The PDK used here is ASAP7 with modified .lib files: the timing, capacitance and power values were changed, while the .lef, .gds and wire RC files are unchanged. All results below are for the modified .lib, and differ from what the original PDK gives.

## config.mk

```make
export PLATFORM = asap7
export DESIGN_NAME = csa_multiword_sequencer_flat
export DESIGN_NICKNAME = d
export VERILOG_FILES = /design/src/rtl/csa_multiword_sequencer_if.sv /design/src/rtl/csa_multiword_sequencer.sv /design/src/flat_wrapper.sv
export SDC_FILE = /design/constraint.sdc
export NUM_CORES = 1
export LEC_CHECK = 0
export BUFFER_PORTS_ARGS = -buffer_cell BUFx2_ASAP7_75t_R
export CORE_MARGIN = 1.5
export CORE_UTILIZATION = 35
export CORNER = WC
export DETAILED_ROUTE_END_ITERATION = 8
export PLACE_DENSITY_LB_ADDON = 0.3
export RECOVER_POWER = 50
export SLEW_MARGIN = 20
export SYNTH_ARGS = -nofsm -noshare
export SYNTH_HDL_FRONTEND = slang
export SYNTH_SLANG_ARGS = --single-unit
export WC_NLDM_LIB_FILES = /design/modified/asap7sc7p5t_AO_RVT_SS_nldm_211120.lib /design/modified/asap7sc7p5t_INVBUF_RVT_SS_nldm_220122.lib /design/modified/asap7sc7p5t_OA_RVT_SS_nldm_211120.lib /design/modified/asap7sc7p5t_SIMPLE_RVT_SS_nldm_211120.lib /design/modified/asap7sc7p5t_SEQ_RVT_SS_nldm_220123.lib
```

## constraint.sdc

```tcl
# times in ps, capacitances in fF
create_clock -name clk -period 955 [get_ports clk]
set_input_delay 286.5 -clock clk [delete_from_list [all_inputs] [get_ports clk]]
set_output_delay 286.5 -clock clk [all_outputs]
set_load 1 [all_outputs]
```

## src/rtl/csa_multiword_sequencer_if.sv

```systemverilog
// Request/result handshake and shared 8-bit adder slice bus for csa_multiword_sequencer.
// CSA_SEQ_SUB_EN adds the in_sub request field.
interface csa_multiword_sequencer_if #(
   parameter int NBYTES = 4
);
   localparam int W = 8 * NBYTES;

   logic         in_valid;
   logic         in_ready;
   logic [W-1:0] in_a;
   logic [W-1:0] in_b;
   logic         in_cin;
`ifdef CSA_SEQ_SUB_EN
   logic         in_sub;
`endif
   logic         out_valid;
   logic         out_ready;
   logic [W-1:0] out_sum;
   logic         out_cout;
   logic         busy;
   logic [7:0]   adder_a;
   logic [7:0]   adder_b;
   logic         adder_cin;
   logic [7:0]   adder_y;
   logic         adder_cout;

   // master: requester, result consumer and the external adder slice
   modport master (
      output in_valid, in_a, in_b, in_cin,
`ifdef CSA_SEQ_SUB_EN
      output in_sub,
`endif
      output out_ready, adder_y, adder_cout,
      input  in_ready, out_valid, out_sum, out_cout, busy,
      input  adder_a, adder_b, adder_cin
   );

   modport slave (
      input  in_valid, in_a, in_b, in_cin,
`ifdef CSA_SEQ_SUB_EN
      input  in_sub,
`endif
      input  out_ready, adder_y, adder_cout,
      output in_ready, out_valid, out_sum, out_cout, busy,
      output adder_a, adder_b, adder_cin
   );
endinterface

```

## src/rtl/csa_multiword_sequencer.sv

```systemverilog
// Multi-precision add controller time-sharing one external 8-bit adder, LSB byte first.
// Optional CSA_SEQ_SUB_EN: subtract mode (A - B) selected per request by in_sub.
module csa_multiword_sequencer #(
   parameter int NBYTES = 4
) (
   input logic                     clk,
   input logic                     rst,
   csa_multiword_sequencer_if.slave bus
);
   localparam int W    = 8 * NBYTES;
   localparam int IDXW = (NBYTES > 1) ? $clog2(NBYTES) : 1;
   localparam logic [IDXW-1:0] LAST = IDXW'(NBYTES - 1);

   typedef enum logic [1:0] {IDLE, RUN, DONE} state_t;

   state_t          state_q, state_d;
   logic [IDXW-1:0] idx_q, idx_d;
   logic            carry_q, carry_d;
   logic [W-1:0]    a_q, a_d;
   logic [W-1:0]    b_q, b_d;
   logic [W-1:0]    sum_q, sum_d;
   logic            cout_q, cout_d;
   logic            sub_q, sub_d;

   always_ff @(posedge clk or posedge rst) begin
      if (rst) begin
         state_q <= IDLE;
         idx_q   <= '0;
         carry_q <= 1'b0;
         a_q     <= '0;
         b_q     <= '0;
         sum_q   <= '0;
         cout_q  <= 1'b0;
         sub_q   <= 1'b0;
      end else begin
         state_q <= state_d;
         idx_q   <= idx_d;
         carry_q <= carry_d;
         a_q     <= a_d;
         b_q     <= b_d;
         sum_q   <= sum_d;
         cout_q  <= cout_d;
         sub_q   <= sub_d;
      end
   end

   always_comb begin
      state_d = state_q;
      idx_d   = idx_q;
      carry_d = carry_q;
      a_d     = a_q;
      b_d     = b_q;
      sum_d   = sum_q;
      cout_d  = cout_q;
      sub_d   = sub_q;
      case (state_q)
         IDLE: begin
            if (bus.in_valid) begin
               a_d     = bus.in_a;
               b_d     = bus.in_b;
               idx_d   = '0;
               sum_d   = '0;
               cout_d  = 1'b0;
`ifdef CSA_SEQ_SUB_EN
               // two's-complement subtract: invert B bytes, inject +1 at byte 0
               sub_d   = bus.in_sub;
               carry_d = bus.in_sub | bus.in_cin;
`else
               sub_d   = 1'b0;
               carry_d = bus.in_cin;
`endif
               state_d = RUN;
            end
         end
         RUN: begin
            sum_d[8*idx_q +: 8] = bus.adder_y;
            carry_d = bus.adder_cout;
            if (idx_q == LAST) begin
               cout_d  = bus.adder_cout;
               idx_d   = '0;
               state_d = DONE;
            end else begin
               idx_d = idx_q + 1'b1;
            end
         end
         DONE: begin
            if (bus.out_ready) state_d = IDLE;
         end
         default: state_d = IDLE;
      endcase
   end

   always_comb begin
      bus.in_ready  = (state_q == IDLE) && !rst;
      bus.out_valid = (state_q == DONE);
      bus.busy      = (state_q != IDLE);
      bus.out_sum   = sum_q;
      bus.out_cout  = cout_q;
      bus.adder_a   = 8'h00;
      bus.adder_b   = 8'h00;
      bus.adder_cin = 1'b0;
      if (state_q == RUN) begin
         bus.adder_a   = a_q[8*idx_q +: 8];
         bus.adder_b   = b_q[8*idx_q +: 8] ^ {8{sub_q}};
         bus.adder_cin = carry_q;
      end
   end
endmodule

```

## src/flat_wrapper.sv

```systemverilog
// flat-port wrapper written by rule: the top's interface ports become plain ports
module csa_multiword_sequencer_flat 
#(
   parameter int NBYTES = 4
)
  (clk, rst, bus_in_valid, bus_in_a, bus_in_b, bus_in_cin, bus_out_ready, bus_adder_y, bus_adder_cout, bus_in_ready, bus_out_valid, bus_out_sum, bus_out_cout, bus_busy, bus_adder_a, bus_adder_b, bus_adder_cin);
  csa_multiword_sequencer_if #(.NBYTES(NBYTES)) bus_i ();
  input logic clk;
  input logic rst;
  input wire logic [$bits(bus_i.in_valid)-1:0] bus_in_valid;
  input wire logic [$bits(bus_i.in_a)-1:0] bus_in_a;
  input wire logic [$bits(bus_i.in_b)-1:0] bus_in_b;
  input wire logic [$bits(bus_i.in_cin)-1:0] bus_in_cin;
  input wire logic [$bits(bus_i.out_ready)-1:0] bus_out_ready;
  input wire logic [$bits(bus_i.adder_y)-1:0] bus_adder_y;
  input wire logic [$bits(bus_i.adder_cout)-1:0] bus_adder_cout;
  output wire logic [$bits(bus_i.in_ready)-1:0] bus_in_ready;
  output wire logic [$bits(bus_i.out_valid)-1:0] bus_out_valid;
  output wire logic [$bits(bus_i.out_sum)-1:0] bus_out_sum;
  output wire logic [$bits(bus_i.out_cout)-1:0] bus_out_cout;
  output wire logic [$bits(bus_i.busy)-1:0] bus_busy;
  output wire logic [$bits(bus_i.adder_a)-1:0] bus_adder_a;
  output wire logic [$bits(bus_i.adder_b)-1:0] bus_adder_b;
  output wire logic [$bits(bus_i.adder_cin)-1:0] bus_adder_cin;
  assign bus_i.in_valid = bus_in_valid;
  assign bus_i.in_a = bus_in_a;
  assign bus_i.in_b = bus_in_b;
  assign bus_i.in_cin = bus_in_cin;
  assign bus_i.out_ready = bus_out_ready;
  assign bus_i.adder_y = bus_adder_y;
  assign bus_i.adder_cout = bus_adder_cout;
  assign bus_in_ready = bus_i.in_ready;
  assign bus_out_valid = bus_i.out_valid;
  assign bus_out_sum = bus_i.out_sum;
  assign bus_out_cout = bus_i.out_cout;
  assign bus_busy = bus_i.busy;
  assign bus_adder_a = bus_i.adder_a;
  assign bus_adder_b = bus_i.adder_b;
  assign bus_adder_cin = bus_i.adder_cin;
  csa_multiword_sequencer #(.NBYTES(NBYTES)) u_core (.clk(clk), .rst(rst), .bus(bus_i));
endmodule
```

## asap7_excerpts/config.mk

```make
# Some lines of asap7/config.mk
# The design's config.mk overrides what is set with ?=.
export DONT_USE_CELLS          = *x1p*_ASAP7* *xp*_ASAP7*
export DONT_USE_CELLS          += SDF* ICG*
export PLACE_DENSITY ?= 0.60
export MIN_ROUTING_LAYER       ?= M2
export MIN_CLK_ROUTING_LAYER   ?= M4
export MAX_ROUTING_LAYER       ?= M7
```

## asap7_excerpts/tech.lef

```lef
# Some lines of asap7/lef/asap7_tech_1x_201209.lef
LAYER M2
  TYPE ROUTING ;
  DIRECTION HORIZONTAL ;
  WIDTH 0.018 ;
  PITCH 0.045 0.036 ;
END M2
LAYER M3
  TYPE ROUTING ;
  DIRECTION VERTICAL ;
  PITCH 0.036 ;
  WIDTH 0.018 ;
END M3
LAYER M4
  TYPE ROUTING ;
  DIRECTION HORIZONTAL ;
  PITCH 0.048 ;
  WIDTH 0.024 ;
END M4
LAYER M5
  TYPE ROUTING ;
  DIRECTION VERTICAL ;
  PITCH 0.048 ;
  WIDTH 0.024 ;
END M5
LAYER M6
  TYPE ROUTING ;
  DIRECTION HORIZONTAL ;
  PITCH 0.064 ;
  WIDTH 0.032 ;
END M6
LAYER M7
  TYPE ROUTING ;
  DIRECTION VERTICAL ;
  PITCH 0.064 ;
  WIDTH 0.032 ;
  TYPE ROUTING ;
  DIRECTION VERTICAL ;
END M7
# Some lines of asap7/lef/asap7sc7p5t_28_R_1x_220121a.lef
SITE asap7sc7p5t
  CLASS CORE ;
  SIZE 0.054 BY 0.270 ;
END asap7sc7p5t
```

## asap7_excerpts/setRC.tcl

```tcl
# Some lines of asap7/setRC.tcl
# kohm/um and fF/um, for estimates until the routed wires are extracted.
set_layer_rc -layer M2 -resistance 4.62311E-02 -capacitance 1.84542E-01
set_layer_rc -layer M3 -resistance 3.63251E-02 -capacitance 1.53955E-01
set_layer_rc -layer M4 -resistance 2.03083E-02 -capacitance 1.89434E-01
set_layer_rc -layer M5 -resistance 1.93005E-02 -capacitance 1.71593E-01
set_layer_rc -layer M6 -resistance 1.18619E-02 -capacitance 1.76146E-01
set_layer_rc -layer M7 -resistance 1.25311E-02 -capacitance 1.47030E-01
set_wire_rc -signal -resistance 3.23151E-02 -capacitance 1.73323E-01
set_wire_rc -clock -resistance 5.13971E-02 -capacitance 1.44549E-01
```

## asap7_excerpts/modified/cells.lib

```liberty
/* modified .lib: these are not the original PDK's values */
/* An excerpt, not the whole library; the values are the modified ones that the flow read. It holds,
   for a selection of cell families, the type with the most instances after synthesis (run 1). Some
   cells of the worst setup path after layout (run 1) are included. Some of that path's arcs have
   their delay table, with only the index points near the path's slews and loads. Where several
   tables fit an arc's edges, the slowest sets its delay; tables that set no delay on this path are
   left out. Further tables are examples, with their first few index points only. Units and nominal
   conditions, the same in each file, are given once. Other cells, attributes and tables are
   omitted. */
/* /design/modified/asap7sc7p5t_AO_RVT_SS_nldm_211120.lib (modified) */
library (asap7sc7p5t_AO_RVT_SS_nldm_211120) {
  delay_model : table_lookup;
  capacitive_load_unit (1,ff);
  leakage_power_unit : "1pW";
  time_unit : "1ps";
  voltage_unit : "1V";
  input_threshold_pct_fall : 50;
  input_threshold_pct_rise : 50;
  nom_voltage : 0.63;
  output_threshold_pct_fall : 50;
  output_threshold_pct_rise : 50;
  slew_lower_threshold_pct_fall : 10;
  slew_lower_threshold_pct_rise : 10;
  slew_upper_threshold_pct_fall : 90;
  slew_upper_threshold_pct_rise : 90;
  lu_table_template (delay_template_7x7_x1) {
    variable_1 : input_net_transition;
    variable_2 : total_output_net_capacitance;
  }
  cell (AO22x1_ASAP7_75t_R) {
    area : 0.13122;
    leakage_power () {
      value : 2008.46;
    }
    pin (Y) {
      direction : output;
      function : "(A1 * A2) + (B1 * B2)";
      max_capacitance : 46.08;
      timing () {
        related_pin : "A1";
        timing_sense : positive_unate;
        timing_type : combinational;
        cell_rise (delay_template_7x7_x1) {
          index_1 ("5, 10, 20");
          index_2 ("0.72, 1.44, 2.88");
          values ( \
            "31.5862, 37.4692, 47.8383", \
            "32.9918, 38.8744, 49.2406", \
            "35.6726, 41.5488, 51.9215" \
          );
        }
      }
    }
    pin (A1) {
      direction : input;
      capacitance : 0.264035;
      rise_capacitance : 0.264035;
      fall_capacitance : 0.262973;
    }
    pin (A2) {
      direction : input;
      capacitance : 0.289316;
      rise_capacitance : 0.287511;
      fall_capacitance : 0.289316;
    }
    pin (B1) {
      direction : input;
      capacitance : 0.281056;
      rise_capacitance : 0.281056;
      fall_capacitance : 0.27742;
    }
    pin (B2) {
      direction : input;
      capacitance : 0.30049;
      rise_capacitance : 0.30049;
      fall_capacitance : 0.30035;
    }
  }
}
/* /design/modified/asap7sc7p5t_INVBUF_RVT_SS_nldm_220122.lib (modified) */
library (asap7sc7p5t_INVBUF_RVT_SS_nldm_211120) {
  lu_table_template (delay_template_7x7_x1) {
    variable_1 : input_net_transition;
    variable_2 : total_output_net_capacitance;
  }
  cell (BUFx2_ASAP7_75t_R) {
    area : 0.0729;
    pin (Y) {
      direction : output;
      function : "A";
      max_capacitance : 92.16;
      timing () {
        related_pin : "A";
        timing_sense : positive_unate;
        timing_type : combinational;
        cell_rise (delay_template_7x7_x1) {
          index_1 ("10, 20");
          index_2 ("1.44, 2.88");
          values ( \
            "35.7737, 43.0108", \
            "40.6599, 47.8317" \
          );
        }
      }
    }
    pin (A) {
      direction : input;
      capacitance : 0.379875;
      rise_capacitance : 0.379875;
      fall_capacitance : 0.379781;
    }
  }
  cell (BUFx6f_ASAP7_75t_R) {
    area : 0.1458;
    leakage_power () {
      value : 10466.8;
    }
    pin (Y) {
      direction : output;
      function : "A";
      max_capacitance : 184.32;
    }
    pin (A) {
      direction : input;
      capacitance : 0.83943;
      rise_capacitance : 0.83943;
      fall_capacitance : 0.838515;
    }
  }
  cell (INVx1_ASAP7_75t_R) {
    area : 0.04374;
    leakage_power () {
      value : 1322.39;
    }
    pin (Y) {
      direction : output;
      function : "!A";
      max_capacitance : 46.08;
    }
    pin (A) {
      direction : input;
      capacitance : 0.590341;
      rise_capacitance : 0.590341;
      fall_capacitance : 0.589674;
    }
  }
  cell (INVx6_ASAP7_75t_R) {
    area : 0.11664;
    pin (Y) {
      direction : output;
      function : "!A";
      max_capacitance : 368.64;
      timing () {
        related_pin : "A";
        timing_sense : negative_unate;
        timing_type : combinational;
        cell_rise (delay_template_7x7_x1) {
          index_1 ("80, 160");
          index_2 ("5.76, 11.52");
          values ( \
            "40.4172, 56.5414", \
            "53.3196, 75.5586" \
          );
        }
      }
    }
    pin (A) {
      direction : input;
      capacitance : 3.29655;
      rise_capacitance : 3.29655;
      fall_capacitance : 3.29269;
    }
  }
}
/* /design/modified/asap7sc7p5t_OA_RVT_SS_nldm_211120.lib (modified) */
library (asap7sc7p5t_OA_RVT_SS_nldm_211120) {
  lu_table_template (delay_template_7x7_x1) {
    variable_1 : input_net_transition;
    variable_2 : total_output_net_capacitance;
  }
  power_lut_template (power_template_7x7_x1) {
    variable_1 : input_transition_time;
    variable_2 : total_output_net_capacitance;
  }
  cell (OA21x2_ASAP7_75t_R) {
    area : 0.10206;
    leakage_power () {
      value : 4991.36;
    }
    pin (Y) {
      direction : output;
      function : "(A1 * B) + (A2 * B)";
      max_capacitance : 92.16;
      timing () {
        related_pin : "B";
        timing_sense : positive_unate;
        timing_type : combinational;
        when : "(A1 * !A2)";
        cell_rise (delay_template_7x7_x1) {
          index_1 ("160, 320");
          index_2 ("1.44, 2.88");
          values ( \
            "45.3454, 50.019", \
            "58.407, 63.4732" \
          );
        }
      }
      internal_power () {
        related_pin : "B";
        when : "(!A1 * A2)";
        rise_power (power_template_7x7_x1) {
          index_1 ("5, 10");
          index_2 ("1.44, 2.88");
          values ( \
            "0.0770862, 0.0804726", \
            "0.0760077, 0.0792747" \
          );
        }
      }
    }
    pin (A1) {
      direction : input;
      capacitance : 0.461705;
      rise_capacitance : 0.457498;
      fall_capacitance : 0.461705;
    }
    pin (A2) {
      direction : input;
      capacitance : 0.488632;
      rise_capacitance : 0.488632;
      fall_capacitance : 0.48793;
    }
    pin (B) {
      direction : input;
      capacitance : 0.478447;
      rise_capacitance : 0.478447;
      fall_capacitance : 0.472992;
    }
  }
}
/* /design/modified/asap7sc7p5t_SIMPLE_RVT_SS_nldm_211120.lib (modified) */
library (asap7sc7p5t_SIMPLE_RVT_SS_nldm_211120) {
  lu_table_template (delay_template_7x7_x1) {
    variable_1 : input_net_transition;
    variable_2 : total_output_net_capacitance;
  }
  power_lut_template (power_template_7x7_x1) {
    variable_1 : input_transition_time;
    variable_2 : total_output_net_capacitance;
  }
  cell (AND2x2_ASAP7_75t_R) {
    area : 0.08748;
    pin (Y) {
      direction : output;
      function : "(A * B)";
      max_capacitance : 92.16;
      timing () {
        related_pin : "B";
        timing_sense : positive_unate;
        timing_type : combinational;
        cell_rise (delay_template_7x7_x1) {
          index_1 ("20, 40, 80");
          index_2 ("5.76, 11.52, 23.04");
          values ( \
            "66.9907, 93.0315, 144.225", \
            "75.6116, 101.639, 152.887", \
            "88.8215, 114.963, 166.152" \
          );
        }
      }
    }
    pin (A) {
      direction : input;
      capacitance : 0.384847;
      rise_capacitance : 0.384847;
      fall_capacitance : 0.375952;
    }
    pin (B) {
      direction : input;
      capacitance : 0.421734;
      rise_capacitance : 0.421304;
      fall_capacitance : 0.421734;
    }
  }
  cell (AND3x1_ASAP7_75t_R) {
    area : 0.08748;
    leakage_power () {
      value : 3196.54;
    }
    pin (Y) {
      direction : output;
      function : "(A * B * C)";
      max_capacitance : 46.08;
    }
    pin (A) {
      direction : input;
      capacitance : 0.471854;
      rise_capacitance : 0.47046;
      fall_capacitance : 0.471854;
    }
    pin (B) {
      direction : input;
      capacitance : 0.439574;
      rise_capacitance : 0.439574;
      fall_capacitance : 0.431706;
    }
    pin (C) {
      direction : input;
      capacitance : 0.438895;
      rise_capacitance : 0.438895;
      fall_capacitance : 0.429506;
    }
  }
  cell (NAND2x1_ASAP7_75t_R) {
    area : 0.08748;
    leakage_power () {
      value : 2202.98;
    }
    pin (Y) {
      direction : output;
      function : "(!A) + (!B)";
      max_capacitance : 46.08;
      timing () {
        related_pin : "A";
        timing_sense : negative_unate;
        timing_type : combinational;
        cell_rise (delay_template_7x7_x1) {
          index_1 ("5, 10");
          index_2 ("0.72, 1.44, 2.88");
          values ( \
            "16.3039, 21.4736, 31.5953", \
            "18.0948, 23.3089, 33.4725" \
          );
        }
      }
      internal_power () {
        related_pin : "B";
        rise_power (power_template_7x7_x1) {
          index_1 ("5, 10");
          index_2 ("0.72, 1.44");
          values ( \
            "0.0913521, 0.0942094", \
            "0.0876002, 0.091178" \
          );
        }
      }
    }
    pin (A) {
      direction : input;
      capacitance : 0.795413;
      rise_capacitance : 0.795413;
      fall_capacitance : 0.767481;
    }
    pin (B) {
      direction : input;
      capacitance : 0.795022;
      rise_capacitance : 0.794943;
      fall_capacitance : 0.795022;
    }
  }
  cell (NOR2x2_ASAP7_75t_R) {
    area : 0.1458;
    leakage_power () {
      value : 5085.51;
    }
    pin (Y) {
      direction : output;
      function : "(!A * !B)";
      max_capacitance : 92.16;
      timing () {
        related_pin : "A";
        timing_sense : negative_unate;
        timing_type : combinational;
        cell_rise (delay_template_7x7_x1) {
          index_1 ("5, 10, 20");
          index_2 ("1.44, 2.88");
          values ( \
            "12.9837, 17.3763", \
            "14.4931, 18.9162", \
            "17.1001, 21.5517" \
          );
        }
      }
    }
    pin (A) {
      direction : input;
      capacitance : 1.84633;
      rise_capacitance : 1.79371;
      fall_capacitance : 1.84633;
    }
    pin (B) {
      direction : input;
      capacitance : 1.96576;
      rise_capacitance : 1.96576;
      fall_capacitance : 1.96319;
    }
  }
  cell (OR3x1_ASAP7_75t_R) {
    area : 0.08748;
    leakage_power () {
      value : 1394.02;
    }
    pin (Y) {
      direction : output;
      function : "(A) + (B) + (C)";
      max_capacitance : 46.08;
      timing () {
        related_pin : "A";
        timing_sense : positive_unate;
        timing_type : combinational;
        cell_rise (delay_template_7x7_x1) {
          index_1 ("5, 10");
          index_2 ("0.72, 1.44, 2.88");
          values ( \
            "20.7909, 26.0579, 36.1507", \
            "22.6757, 27.9687, 38.109" \
          );
        }
      }
    }
    pin (A) {
      direction : input;
      capacitance : 0.554671;
      rise_capacitance : 0.554671;
      fall_capacitance : 0.553923;
    }
    pin (B) {
      direction : input;
      capacitance : 0.516012;
      rise_capacitance : 0.509352;
      fall_capacitance : 0.516012;
    }
    pin (C) {
      direction : input;
      capacitance : 0.516538;
      rise_capacitance : 0.507515;
      fall_capacitance : 0.516538;
    }
  }
  cell (TIEHIx1_ASAP7_75t_R) {
    area : 0.04374;
    leakage_power () {
      value : 2.71973;
    }
    pin (H) {
      direction : output;
      function : "1";
    }
  }
}
/* /design/modified/asap7sc7p5t_SEQ_RVT_SS_nldm_220123.lib (modified) */
library (asap7sc7p5t_SEQ_RVT_SS_nldm_220123) {
  lu_table_template (delay_template_7x7) {
    variable_1 : input_net_transition;
    variable_2 : total_output_net_capacitance;
  }
  power_lut_template (passive_power_template_7x1) {
    variable_1 : input_transition_time;
  }
  cell (DFFASRHQNx1_ASAP7_75t_R) {
    area : 0.37908;
    leakage_power () {
      value : 10171.2;
    }
    pin (QN) {
      direction : output;
      function : "IQN";
      max_capacitance : 46.08;
      timing () {
        related_pin : "CLK";
        timing_sense : non_unate;
        timing_type : rising_edge;
        cell_fall (delay_template_7x7) {
          index_1 ("20, 40, 80, 160");
          index_2 ("5.76, 11.52");
          values ( \
            "170.271, 213.085", \
            "179.31, 222.169", \
            "193.817, 236.683", \
            "214.336, 257.228" \
          );
        }
      }
    }
    pin (CLK) {
      direction : input;
      capacitance : 0.447001;
      rise_capacitance : 0.447001;
      fall_capacitance : 0.446398;
      internal_power () {
        when : "(!D * !RESETN * !SETN * !QN)";
        rise_power (passive_power_template_7x1) {
          index_1 ("5, 10");
          values ( \
            "0.159201, 0.158022" \
          );
        }
      }
    }
    pin (D) {
      direction : input;
      capacitance : 0.543645;
      rise_capacitance : 0.543645;
      fall_capacitance : 0.537344;
    }
    pin (RESETN) {
      direction : input;
      capacitance : 0.725146;
      rise_capacitance : 0.725146;
      fall_capacitance : 0.722098;
    }
    pin (SETN) {
      direction : input;
      capacitance : 1.0572;
      rise_capacitance : 1.0572;
      fall_capacitance : 1.05668;
    }
    ff (IQN,IQNN) {
      clear : "!SETN";
      clocked_on : "CLK";
      next_state : "!D";
      preset : "!RESETN";
    }
  }
}
```

# results with the modified .lib
Use of the excerpt's cells after synthesis (run 1)
- cells by type (cell type ; number ; area (µm²)):
    DFFASRHQNx1 ; 102 ; 38.666
    OA21x2 ; 81 ; 8.267
    INVx1 ; 70 ; 3.062
    NAND2x1 ; 65 ; 5.686
    OR3x1 ; 34 ; 2.974
    BUFx6f ; 26 ; 3.791
    AO22x1 ; 24 ; 3.149
    BUFx2 ; 23 ; 1.677
    NOR2x2 ; 4 ; 0.583
    AND3x1 ; 4 ; 0.350
    AND2x2 ; 2 ; 0.175
    INVx6 ; 1 ; 0.117
    TIEHIx1 ; 1 ; 0.044
    types not in the excerpt (15) ; 77 ; 8.719
    total ; 514 ; 77.259

Cell delays on the worst setup path of the routed design (run 1)
Extracted parasitics: loads include the wires, and delays are computed at the effective capacitance, not at the whole load.
- kind: register to output
- launch clock arrival: 130.2 ps
- arc by arc (cell type ; arc ; edge in and out ; input wire delay (ps) ; input slew (ps) ; output load (fF) ; cell delay (ps) ; output arrival (ps)):
    DFFASRHQNx1 ; CLK->QN ; rise->fall ; 0.0 ; 58.3 ; 7.89 ; 201.6 ; 331.8
    INVx6 ; A->Y ; fall->rise ; 0.2 ; 144.6 ; 5.13 ; 48.4 ; 380.4
    AND2x2 ; B->Y ; rise->rise ; 0.5 ; 62.8 ; 16.80 ; 130.6 ; 511.5
    OA21x2 ; B->Y ; rise->rise ; 5.7 ; 186.5 ; 0.71 ; 45.1 ; 562.3
    BUFx2 ; A->Y ; rise->rise ; 0.1 ; 14.1 ; 1.27 ; 36.9 ; 599.3
- data arrival time: 599.4 ps
- data required time: 668.5 ps
- path slack: 69.1 ps

# results with the modified .lib
==> results of run 1 <==
[logic make-up (layout without fill, tap and decap cells)]
kind of cell | count (synthesis) | in the layout | share of synthesized area
compound gates | 152 | 152 | 0.218
buf+inv | 141 | 226 | 0.141
simple gates | 118 | 118 | 0.140
flops | 102 | 102 | 0.500
other cells | 1 | 102 | 0.000566
[where the power goes]
part / internal (W) / switching [W]
Clock: 0.0000151 / 0.0000327
Combinational: 0.0000868 / 0.000113
Sequential: 0.000123 / 0.0000234
[layer usage]
layer  vias to the layer above  wire length [µm]  track usage
M1                        1935                 -            -
M2                        2848               718        0.160
M3                         370               767        0.119
M4                          62               195       0.0278
M5                           0                56       0.0189
M6                           0                 0            0
M7                           -                 0            0
[stage by stage]
stage / hold slack, ps / utilization / worst slack (ps) / total power, W
4_1_cts: 97.2 / 0.415 / 64.9 / 0.000400
5_1_grt: 100 / 0.414 / 39.8 / 0.000418
2_1_floorplan: 93.9 / - / 285 / 0.000333
3_5_place_dp: 99.5 / 0.407 / 227 / 0.000351
6_report: 96.9 / 0.414 / 69.1 / 0.000396
3_3_place_gp: 97.9 / 0.407 / 231 / 0.000350
[flip-flops by register name (all words and copies together) (netlist names)]
| signal | cells |
|---|---|
| u_core.a_q | 32 |
| u_core.b_q | 32 |
| u_core.bus.out_cout | 1 |
| u_core.bus.out_sum | 32 |
| u_core.carry_q | 1 |
| u_core.idx_q | 2 |
| u_core.state_q | 2 |
[cell usage after synthesis]
cell and n:
AND2x2 2, AND3x1 4, AND3x4 1, AND4x2 3, AO21x1 3, AO22x1 24, AO32x1 9, AOI21x1 1
BUFx12f 2, BUFx2 23, BUFx3 13, BUFx4f 4, BUFx6f 26, DFFASRHQNx1 102, INVx1 70, INVx2 2
INVx6 1, NAND2x1 65, NAND2x2 1, NOR2x1 3, NOR2x2 4, OA211x2 32, OA21x2 81, OAI21x1 1
OAI22x1 1, OR2x2 1, OR3x1 34, TIEHIx1 1
[how the worst max path moves through the flow]
stage / end / depth (start not counted) / slack (ps) / from
after detailed placement: bus_adder_b[2] / 4 / 227 / u_core.state_q[0]
after global placement: bus_adder_b[2] / 4 / 231 / u_core.state_q[0]
after CTS: bus_adder_b[2] / 4 / 65 / u_core.state_q[0]
after global routing: bus_adder_b[6] / 4 / 40 / u_core.state_q[0]
final: bus_adder_b[1] / 4 / 69 / u_core.state_q[0]
after floorplan: bus_adder_a[4] / 6 / 285 / u_core.state_q[0]
[final cells by class]
cell class | count | area, µm²
timing repair buffer | 137 | 10.4
fill | 1107 | 126
clock buffer | 11 | 1.21
multi-input combinational | 270 | 27.7
tie | 102 | 4.46
tap | 108 | 3.15
inverter | 73 | 3.37
sequential | 102 | 38.7
clock inverter | 5 | 0.408
==> reports/qor.csv, run 1 <==
stage;metric;value;unit
status;status;finished, violations left;
status;failing checks;max-slew violations;
synthesis;Synth cell types;28;
floorplan;Rows;54;
worst_setup_path;CP Capture Type;output pin;
timing;setup TNS;0;ps
cts;worst-skew pair later-pin latency;130;ps
hold_path;Hold Path Sink;u_core.carry_q;
worst_setup_path;CP Max Fanout;25;
synthesis;post-synthesis cell count;514;
grt;Congestion Overflow GR;0;
power;PD cells;4430;mW/mm²
cts;Post-CTS Hold Fix Bufs;0;
timing;Max Slew Vio Count;45;
worst_setup_path;r2r endpoint;u_core.b_q[2];
worst_setup_path;Reg2Reg Setup Slack;321;ps
floorplan;DIE HEIGHT;17.9;µm
floorplan;Die W;17.9;µm
cts;CTS Buf Count;9;
grt;largest net degree at the start of global routing;65;
synthesis;Post-Syn Area;77.3;µm²
grt;total track usage;0.0659;
synthesis;post-synth top area share;0.500;
worst_setup_path;Critical Path Source Type;register;
place;Placed Area;87.8;µm²
detailed_routing;post-route ant nets;0;
floorplan;core area;216;µm²
worst_setup_path;CP delay by family, top;flip-flops;
place;Placed Instances;792;
detailed_routing;drt total wl;1740;µm
grt;vias in the first global route;4823;
floorplan;die area;319;µm²
synthesis;Yosys warnings;1;
timing;Worst slew margin;-0.285;
timing;period utilization;0.928;
hold_path;worst hold stages;1;
worst_setup_path;Worst EP required;669;ps
hold_path;Tightest Hold Check Type;register to register;
cells_and_area;most frequent cells in the layout;BUFx2 (131), DFFASRHQNx1 (102), TIEHIx1 (102), OA21x2 (81), INVx1 (69);
synthesis;Syn Area/Cell;0.150;µm²
detailed_routing;DR vias;5215;
cts;CTS tree;built;
synthesis;area leader, netlist;DFFASRHQNx1;
timing;Setup-failing EPs final;0;
cells_and_area;nets;773;
worst_setup_path;crit path kind;register to output pin;
worst_setup_path;slowest library cell on the worst path;DFFASRHQNx1;
place;DPL Wire Length;1280;µm
timing;FMAX;1.13;GHz
synthesis;largest cells by area after synthesis;DFFASRHQNx1 (50%), OA21x2 (11%), NAND2x1 (7.4%), BUFx6f (4.9%), OA211x2 (4.8%);
detailed_routing;initial DRC count;136;
cts;clk root buf;BUFx4;
cts;Post-CTS Setup Inserts;0;
detailed_routing;drt drc;0;
synthesis;post-synthesis register bit count;102;
timing;Tmin final;886;ps
timing;Fin. Hold Viols;0;
detailed_routing;WL/cell;2.15;µm
timing;worst-margin pin slew;411;ps
cts;CTS H-tree depth;3;
cts;clock buffer depth;2;
timing;Setup Skew;7.96;ps
cells_and_area;most common cell after layout, fill and taps aside;BUFx2;
worst_setup_path;largest stage delay on the critical path;202;ps
cts;Reg clk slew, reported paths;58;ps
run;Max Cap Violations;0;
place;RePlAce Congestion;0.537;
worst_setup_path;R2R depth;4;
cells_and_area;share of post-route cells with drive strength above 1;0.403;
floorplan;boundary pin count;131;
worst_setup_path;CP Buf/Inv Count;2;
synthesis;sequential-to-total area share from yosys stat;0.500;
power;maximum VDD drop;0.00125;V
cells_and_area;post-route cell area;89.3;µm²
hold_path;hold path startpoint;u_core.carry_q;
detailed_routing;Detailed Routing Iterations Pass 1;3;
worst_setup_path;crit path DAT;599;ps
worst_setup_path;reg2reg start;u_core.state_q[0];
timing;RSZ-0062 raised after global routing;no;
cells_and_area;ANT cells;0;
detailed_routing;routed vias/inst;6.45;
power;Pleak;1610;nW
grt;first-pass GRT wire length;2700;µm
cts;CTS sink cnt;102;
cells_and_area;P&R area growth vs syn;15.6;%
worst_setup_path;worst-path cell chain;INVx6 > AND2x2 > OA21x2 > BUFx2;
place;port bufs;130;
cts;post_cts resized;0;
floorplan;Initial Utilization;0.358;
cells_and_area;Layout Cells excl Fill;808;
Power figures use the tool's default switching activity.
==> run 2: changes to the inputs <==
==> constraint.sdc (replaced) <==
# times in ps, capacitances in fF
create_clock -name clk -period 1110 [get_ports clk]
set_input_delay 333 -clock clk [delete_from_list [all_inputs] [get_ports clk]]
set_output_delay 333 -clock clk [all_outputs]
set_load 1 [all_outputs]
# results with the modified .lib
==> reports/qor.csv, run 2 (synthesized netlist as in run 1, its figures left out) <==
stage;metric;value;unit;change
floorplan;core area;216;µm²;unchanged
run;Max Cap Violations;0;;unchanged
cells_and_area;# fillers;1113;;+0.54%
grt;Congestion Overflow GR;0;;unchanged
power;Pleak;1600;nW;-0.17%
worst_setup_path;crit path kind;input port to asynchronous set/reset pin;;
floorplan;Initial Utilization;0.358;;unchanged
worst_setup_path;Critical Path Source Type;input port;;
timing;period utilization;0.852;;
cells_and_area;P&R area growth vs syn;15.4;%;
grt;total track usage;0.0678;;+0.00193
grt;vias in the first global route;4925;;+2.1%
timing;Tmin final;945;ps;
floorplan;Die W;17.9;µm;unchanged
hold_path;worst hold stages;1;;unchanged
timing;Max Slew Vio Count;105;;+130%
cells_and_area;nets;771;;-0.26%
place;pre-CTS WS;327;ps;+99.6 ps
timing;Setup Skew;9.35;ps;+1.39 ps
cells_and_area;Final Util;0.413;;-0.000743
cells_and_area;share of post-route cells with drive strength above 1;0.400;;-0.00257
cells_and_area;ANT cells;0;;unchanged
cts;clk root buf;BUFx4;;
worst_setup_path;CP Max Fanout;67;;+170%
worst_setup_path;slowest library cell on the worst path;BUFx2;;
cells_and_area;most frequent cells in the layout;BUFx2 (131), DFFASRHQNx1 (102), TIEHIx1 (102), OA21x2 (81), INVx1 (69);;
worst_setup_path;R2R depth;4;;unchanged
cts;Post-CTS Hold Fix Bufs;0;;unchanged
floorplan;Rows;54;;unchanged
timing;Fin. Hold Viols;0;;unchanged
place;Placed Area;87.5;µm²;-0.37%
place;Placed Instances;790;;-0.25%
place;RePlAce Congestion;0.537;;-0.13%
power;PD cells;3860;mW/mm²;-13%
cts;worst-skew pair later-pin latency;131;ps;about the same
timing;Worst slew margin;-1.11;;-0.828
hold_path;hold path startpoint;u_core.carry_q;;
hold_path;Tightest Hold Check Type;register to register;;
worst_setup_path;Reg2Reg Setup Slack;393;ps;+72 ps
floorplan;boundary pin count;131;;unchanged
worst_setup_path;r2r endpoint;u_core.a_q[0];;
timing;RSZ-0062 raised after global routing;no;;
detailed_routing;routed vias/inst;6.67;;+3.4%
grt;largest net degree at the start of global routing;71;;+9.2%
cts;CTS H-tree depth;3;;unchanged
worst_setup_path;Top cell by count, worst path;BUFx2;;
cells_and_area;Layout Cells excl Fill;805;;-0.37%
place;DPL Wire Length;1310;µm;+2.8%
detailed_routing;WL/cell;2.23;µm;+3.7%
cts;Reg clk slew, reported paths;58;ps;about the same
cells_and_area;post-route cell area;89.2;µm²;-0.18%
cts;clock buffer depth;2;;unchanged
timing;FMAX;1.06;GHz;
place;port bufs;130;;unchanged
power;maximum VDD drop;0.00136;V;+8.8%
detailed_routing;DR vias;5373;;+3.0%
detailed_routing;post-route ant nets;0;;unchanged
detailed_routing;initial DRC count;195;;+43%
cts;CTS Buf Count;9;;unchanged
status;status;finished, violations left;;
status;failing checks;max-slew violations;;
timing;setup TNS;0;ps;unchanged
floorplan;die area;319;µm²;unchanged
timing;final worst slack;165;ps;+95.5 ps
detailed_routing;drt drc;0;;unchanged
worst_setup_path;largest stage delay on the critical path;412;ps;+211 ps
worst_setup_path;worst-path cell chain;BUFx2 > INVx1 > BUFx2;;
worst_setup_path;Worst EP required;1278;ps;+609 ps
cells_and_area;most common cell after layout, fill and taps aside;BUFx2;;
timing;worst-margin pin slew;676;ps;+265 ps
cts;CTS tree;built;;
cells_and_area;multi-input logic area;27.7;µm²;unchanged
timing;Setup-failing EPs final;0;;unchanged
cts;Post-CTS Setup Inserts;0;;unchanged
hold_path;Hold Path Sink;u_core.carry_q;;
detailed_routing;Detailed Routing Iterations Pass 1;4;;+1
worst_setup_path;CP Capture Type;asynchronous set/reset pin;;
detailed_routing;drt total wl;1800;µm;+3.3%
cells_and_area;Reg area;38.7;µm²;unchanged
worst_setup_path;reg2reg start;u_core.state_q[0];;
cts;CTS sink cnt;102;;unchanged
worst_setup_path;crit path DAT;1113;ps;+514 ps
floorplan;DIE HEIGHT;17.9;µm;unchanged
grt;first-pass GRT wire length;2780;µm;+2.9%
cts;post_cts resized;0;;unchanged
[run 2: changes by cell type in the layout (fill, tap and decap cells not counted), sizes merged]
cell,previous run,this run
INV,78,75
[run 2: stage by stage]
stage	hold WS, ps	total power, W
finish	99.1	0.000344
global route	100	0.000363
CTS	98.0	0.000347
detailed placement	96.9	0.000302
global placement	99.2	0.000300
floorplan	93.9	0.000287
[run 2: worst max-delay path: cells and delay by family]
kind                   cells  cell delay, ps
buffers and inverters      3             739
[run 2: worst max-delay path by stage]
stage                       from  slack [ps]             end
6_report                     rst         165   u_core.a_q[5]
5_1_grt                      rst         110  u_core.b_q[13]
4_1_cts        u_core.state_q[0]         164  bus_adder_a[6]
3_5_place_dp   u_core.state_q[0]         327  bus_adder_b[0]
3_3_place_gp                 rst         329    bus_in_ready
2_1_floorplan                rst          61   u_core.a_q[0]
[run 2: routing by layer]
layer / up-vias / wire length (µm) / GRT usage
M7: - / 0 / 0
M6: 0 / 0 / 0
M1: 1930 / - / -
M2: 3002 / 722 / 0.164
M5: 0 / 67 / 0.0189
M4: 69 / 202 / 0.0308
M3: 372 / 803 / 0.122
[run 2: layout make-up]
| class | instances | share of cell area |
|---|---|---|
| clock buffer | 13 | 0.0181 |
| multi-input combinational | 270 | 0.310 |
| clock inverter | 2 | 0.00213 |
| timing repair buffer | 135 | 0.114 |
| tie | 102 | 0.0500 |
| inverter | 73 | 0.0371 |
| sequential | 102 | 0.434 |
| tap | 108 | 0.0353 |
[run 2: report_power, final]
group	switching, W	total (W)	internal (W)	leakage, nW
combinational	0.0000998	0.000174	0.0000735	908
clock	0.0000276	0.0000445	0.0000169	59.6
sequential	0.0000192	0.000126	0.000106	636
==> run 3: changes to the inputs <==
--- a/config.mk
+++ b/config.mk
@@ -5,10 +5,12 @@
 export SDC_FILE = /design/constraint.sdc
 export NUM_CORES = 1
 export LEC_CHECK = 0
+export ABC_AREA = 1
 export BUFFER_PORTS_ARGS = -buffer_cell BUFx2_ASAP7_75t_R
 export CORE_MARGIN = 1.5
 export CORE_UTILIZATION = 35
 export CORNER = WC
+export CTS_BUF_LIST = BUFx2_ASAP7_75t_R
 export DETAILED_ROUTE_END_ITERATION = 8
 export PLACE_DENSITY_LB_ADDON = 0.3
 export RECOVER_POWER = 50
# results with the modified .lib
==> reports/qor.csv, run 3 <==
stage;metric;value;unit;change
timing;period utilization;0.896;;+0.0445
power;sw frac;0.501;;+0.0752
cts;CTS Buf Count;9;;unchanged
cts;CTS sink cnt;102;;unchanged
cts;CTS H-tree depth;3;;unchanged
cells_and_area;nets;801;;+3.9%
grt;largest net degree at the start of global routing;75;;+5.6%
power;Pleak;1670;nW;+4.4%
timing;Setup-failing EPs final;0;;unchanged
grt;first-pass GRT wire length;2660;µm;-4.2%
cells_and_area;# fillers;1119;;+0.54%
synthesis;ys flop type;DFFASRHQNx1;;
worst_setup_path;CP Capture Type;output pin;;
power;Flop pwr share;0.371;;+0.006
timing;Setup Skew;16.4;ps;+7.09 ps
grt;GRT M4 Usage;0.0233;;-0.00752
grt;M3 Resource Use GR;0.119;;-0.00280
worst_setup_path;R2R depth;4;;unchanged
floorplan;core area;217;µm²;+0.73%
worst_setup_path;crit path DAT;662;ps;-451 ps
cells_and_area;ANT cells;0;;unchanged
status;status;finished, violations left;;
timing;worst-margin pin slew;798;ps;+122 ps
cells_and_area;share of post-route cells with drive strength above 1;0.310;;-0.0898
grt;grt M2 use;0.151;;-0.0127
synthesis;post-synth top area share;0.496;;-0.00449
detailed_routing;WL/cell;2.03;µm;-8.9%
cells_and_area;post-route cell area;93.4;µm²;+4.7%
cells_and_area;most common cell after layout, fill and taps aside;BUFx2;;
timing;final worst slack;115;ps;-49.4 ps
synthesis;sequential-to-total area share from yosys stat;0.496;;-0.00449
grt;Most Crowded Layer GR;M2;;
cts;worst-skew pair later-pin latency;145;ps;+14 ps
synthesis;largest cells by area after synthesis;DFFASRHQNx1 (50%), NAND2x1 (8.8%), OA21x2 (8.5%), OAI21x1 (7.3%), AOI21x1 (7.2%);;
floorplan;Rows;54;;unchanged
cts;post_cts resized;0;;unchanged
synthesis;top-count cell post-synth;DFFASRHQNx1;;
cells_and_area;P&R area growth vs syn;19.8;%;
worst_setup_path;Worst EP required;777;ps;-501 ps
place;Placed Area;92.2;µm²;+5.4%
detailed_routing;drt total wl;1700;µm;-5.3%
synthesis;Async S/R FF share, synth;1.00;;unchanged
grt;Congestion Overflow GR;0;;unchanged
grt;vias in the first global route;4948;;+0.47%
cells_and_area;Layout Cells excl Fill;836;;+3.9%
worst_setup_path;Critical Path Source Type;register;;
timing;RSZ-0062 raised after global routing;no;;
synthesis;post-synthesis register bit count;102;;unchanged
detailed_routing;routed vias/inst;6.14;;-8.0%
cts;CTS tree;built;;
run;Max Cap Violations;0;;unchanged
floorplan;Initial Utilization;0.359;;+0.000627
worst_setup_path;crit path to;bus_adder_a[4];;
power;P_sw;0.000184;W;+25%
floorplan;Die W;17.9;µm;+0.38%
cells_and_area;Reg area;38.7;µm²;unchanged
cts;Reg clk slew, reported paths;100;ps;+42 ps
synthesis;most instantiated cells after synthesis;DFFASRHQNx1 (102), INVx1 (79), NAND2x1 (78), OA21x2 (65), OAI21x1 (49);;
hold_path;Tightest Hold Check Type;register to register;;
synthesis;Syn Area/Cell;0.154;µm²;+2.3%
timing;Worst slew margin;-1.49;;-0.381
place;DPL Wire Length;1290;µm;-1.6%
synthesis;Yosys warnings;1;;unchanged
cts;clk root buf;BUFx2;;
worst_setup_path;CP Max Fanout;20;;-70%
worst_setup_path;CP startpoint;u_core.state_q[0];;
worst_setup_path;r2r endpoint;u_core.bus.out_sum[17];;
floorplan;boundary pin count;131;;unchanged
place;Placed Instances;819;;+3.7%
power;Power Internal;0.000182;W;-7.5%
power;maximum VDD drop;0.00109;V;-20%
worst_setup_path;reg2reg start;u_core.state_q[1];;
grt;total track usage;0.0646;;-0.00315
worst_setup_path;crit path kind;register to output pin;;
floorplan;DIE HEIGHT;17.9;µm;+0.38%
detailed_routing;DR vias;5135;;-4.4%
timing;Fin. Hold Viols;0;;unchanged
synthesis;Post-Syn Area;78.0;µm²;+0.91%
timing;Tmin final;995;ps;+49.4 ps
cells_and_area;Final Util;0.430;;+0.0164
synthesis;area leader, netlist;DFFASRHQNx1;;
cts;Post-CTS Hold Fix Bufs;0;;unchanged
status;failing checks;max-slew violations;;
detailed_routing;initial DRC count;90;;-54%
detailed_routing;Detailed Routing Iterations Pass 1;4;;unchanged
power;Gate power share;0.533;;+0.027
cts;Post-CTS Setup Inserts;0;;unchanged
detailed_routing;drt drc;0;;unchanged
timing;Max Slew Vio Count;178;;+70%
timing;FMAX;1.01;GHz;-5.0%
cells_and_area;most frequent cells in the layout;BUFx2 (142), DFFASRHQNx1 (102), TIEHIx1 (102), INVx1 (80), NAND2x1 (78);;
synthesis;Synth cell types;20;;-29%
worst_setup_path;Reg2Reg Setup Slack;400;ps;+6 ps
place;port bufs;130;;unchanged
cells_and_area;multi-input logic area;31.7;µm²;+15%
cts;clock buffer depth;2;;unchanged
place;pre-CTS WS;338;ps;+11.4 ps
power;PD cells;3930;mW/mm²;+1.8%
place;RePlAce Congestion;0.544;;+1.4%
timing;setup TNS;0;ps;unchanged
detailed_routing;post-route ant nets;0;;unchanged
synthesis;post-synthesis cell count;507;;-1.4%
power;Clock power frac;0.096;;-0.033
floorplan;die area;321;µm²;+0.75%
-- run 3: logic make-up (layout without fill, tap and decap cells) --
logic type,after synthesis,in the layout,share of synthesized area
AO/OA/AOI/OAI,188,188,0.279
buffers and inverters,116,236,0.0967
flip-flops,102,102,0.496
other,1,102,0.000561
AND/OR/NAND/NOR,100,100,0.128
-- run 3: how the worst min path moves through the flow --
stage / from / to / slack [ps] / cells past startpoint
final: u_core.bus.out_sum[14] / u_core.bus.out_sum[14] / 93 / 1
after global routing: u_core.bus.out_sum[12] / u_core.bus.out_sum[12] / 97 / 1
after CTS: u_core.bus.out_sum[14] / u_core.bus.out_sum[14] / 93 / 1
after detailed placement: u_core.bus.out_sum[14] / u_core.bus.out_sum[14] / 96 / 1
after global placement: u_core.bus.out_sum[13] / u_core.bus.out_sum[13] / 96 / 1
after floorplan: u_core.bus.out_sum[10] / u_core.bus.out_sum[10] / 93 / 1
-- run 3: cell type report --
| type | instances | share of cell area |
|---|---|---|
| timing repair buffer | 138 | 0.113 |
| sequential | 102 | 0.414 |
| tap | 108 | 0.0337 |
| tie | 102 | 0.0478 |
| clock inverter | 7 | 0.00546 |
| clock buffer | 9 | 0.00702 |
| multi-input combinational | 288 | 0.340 |
| inverter | 82 | 0.0390 |
-- run 3: power groups by stage --
stage                     Combinational [W]  Clock (W)  Sequential (W)
after detailed placement           0.000196          0        0.000138
final                              0.000196  0.0000352        0.000136
after floorplan                    0.000163          0        0.000132
after global placement             0.000194          0        0.000138
after CTS                          0.000197  0.0000366        0.000137
after global routing               0.000211  0.0000388        0.000139
-- run 3: worst max-delay path, stage by stage (launching register included) --
cell and delay [ps]:
DFFASRHQNx1 190, INVx1 97, NAND2x2 127, AOI21x1 43, BUFx2 58
-- run 3: per-stage QoR --
| step | power, W | hold slack, ps |
|---|---|---|
| floorplan | 0.000295 | 92.9 |
| global placement | 0.000332 | 96.3 |
| global route | 0.000389 | 96.9 |
| finish | 0.000367 | 92.5 |
| CTS | 0.000370 | 92.9 |
| detailed placement | 0.000335 | 96.1 |
-- run 3: per-layer routing --
| layer | part of all wire | wire (µm) | up-vias |
|---|---|---|---|
| M7 | 0 | 0 | - |
| M6 | 0 | 0 | 0 |
| M5 | 0.048 | 82 | 0 |
| M4 | 0.092 | 157 | 67 |
| M3 | 0.45 | 773 | 273 |
| M2 | 0.40 | 686 | 2835 |
| M1 | - | - | 1960 |
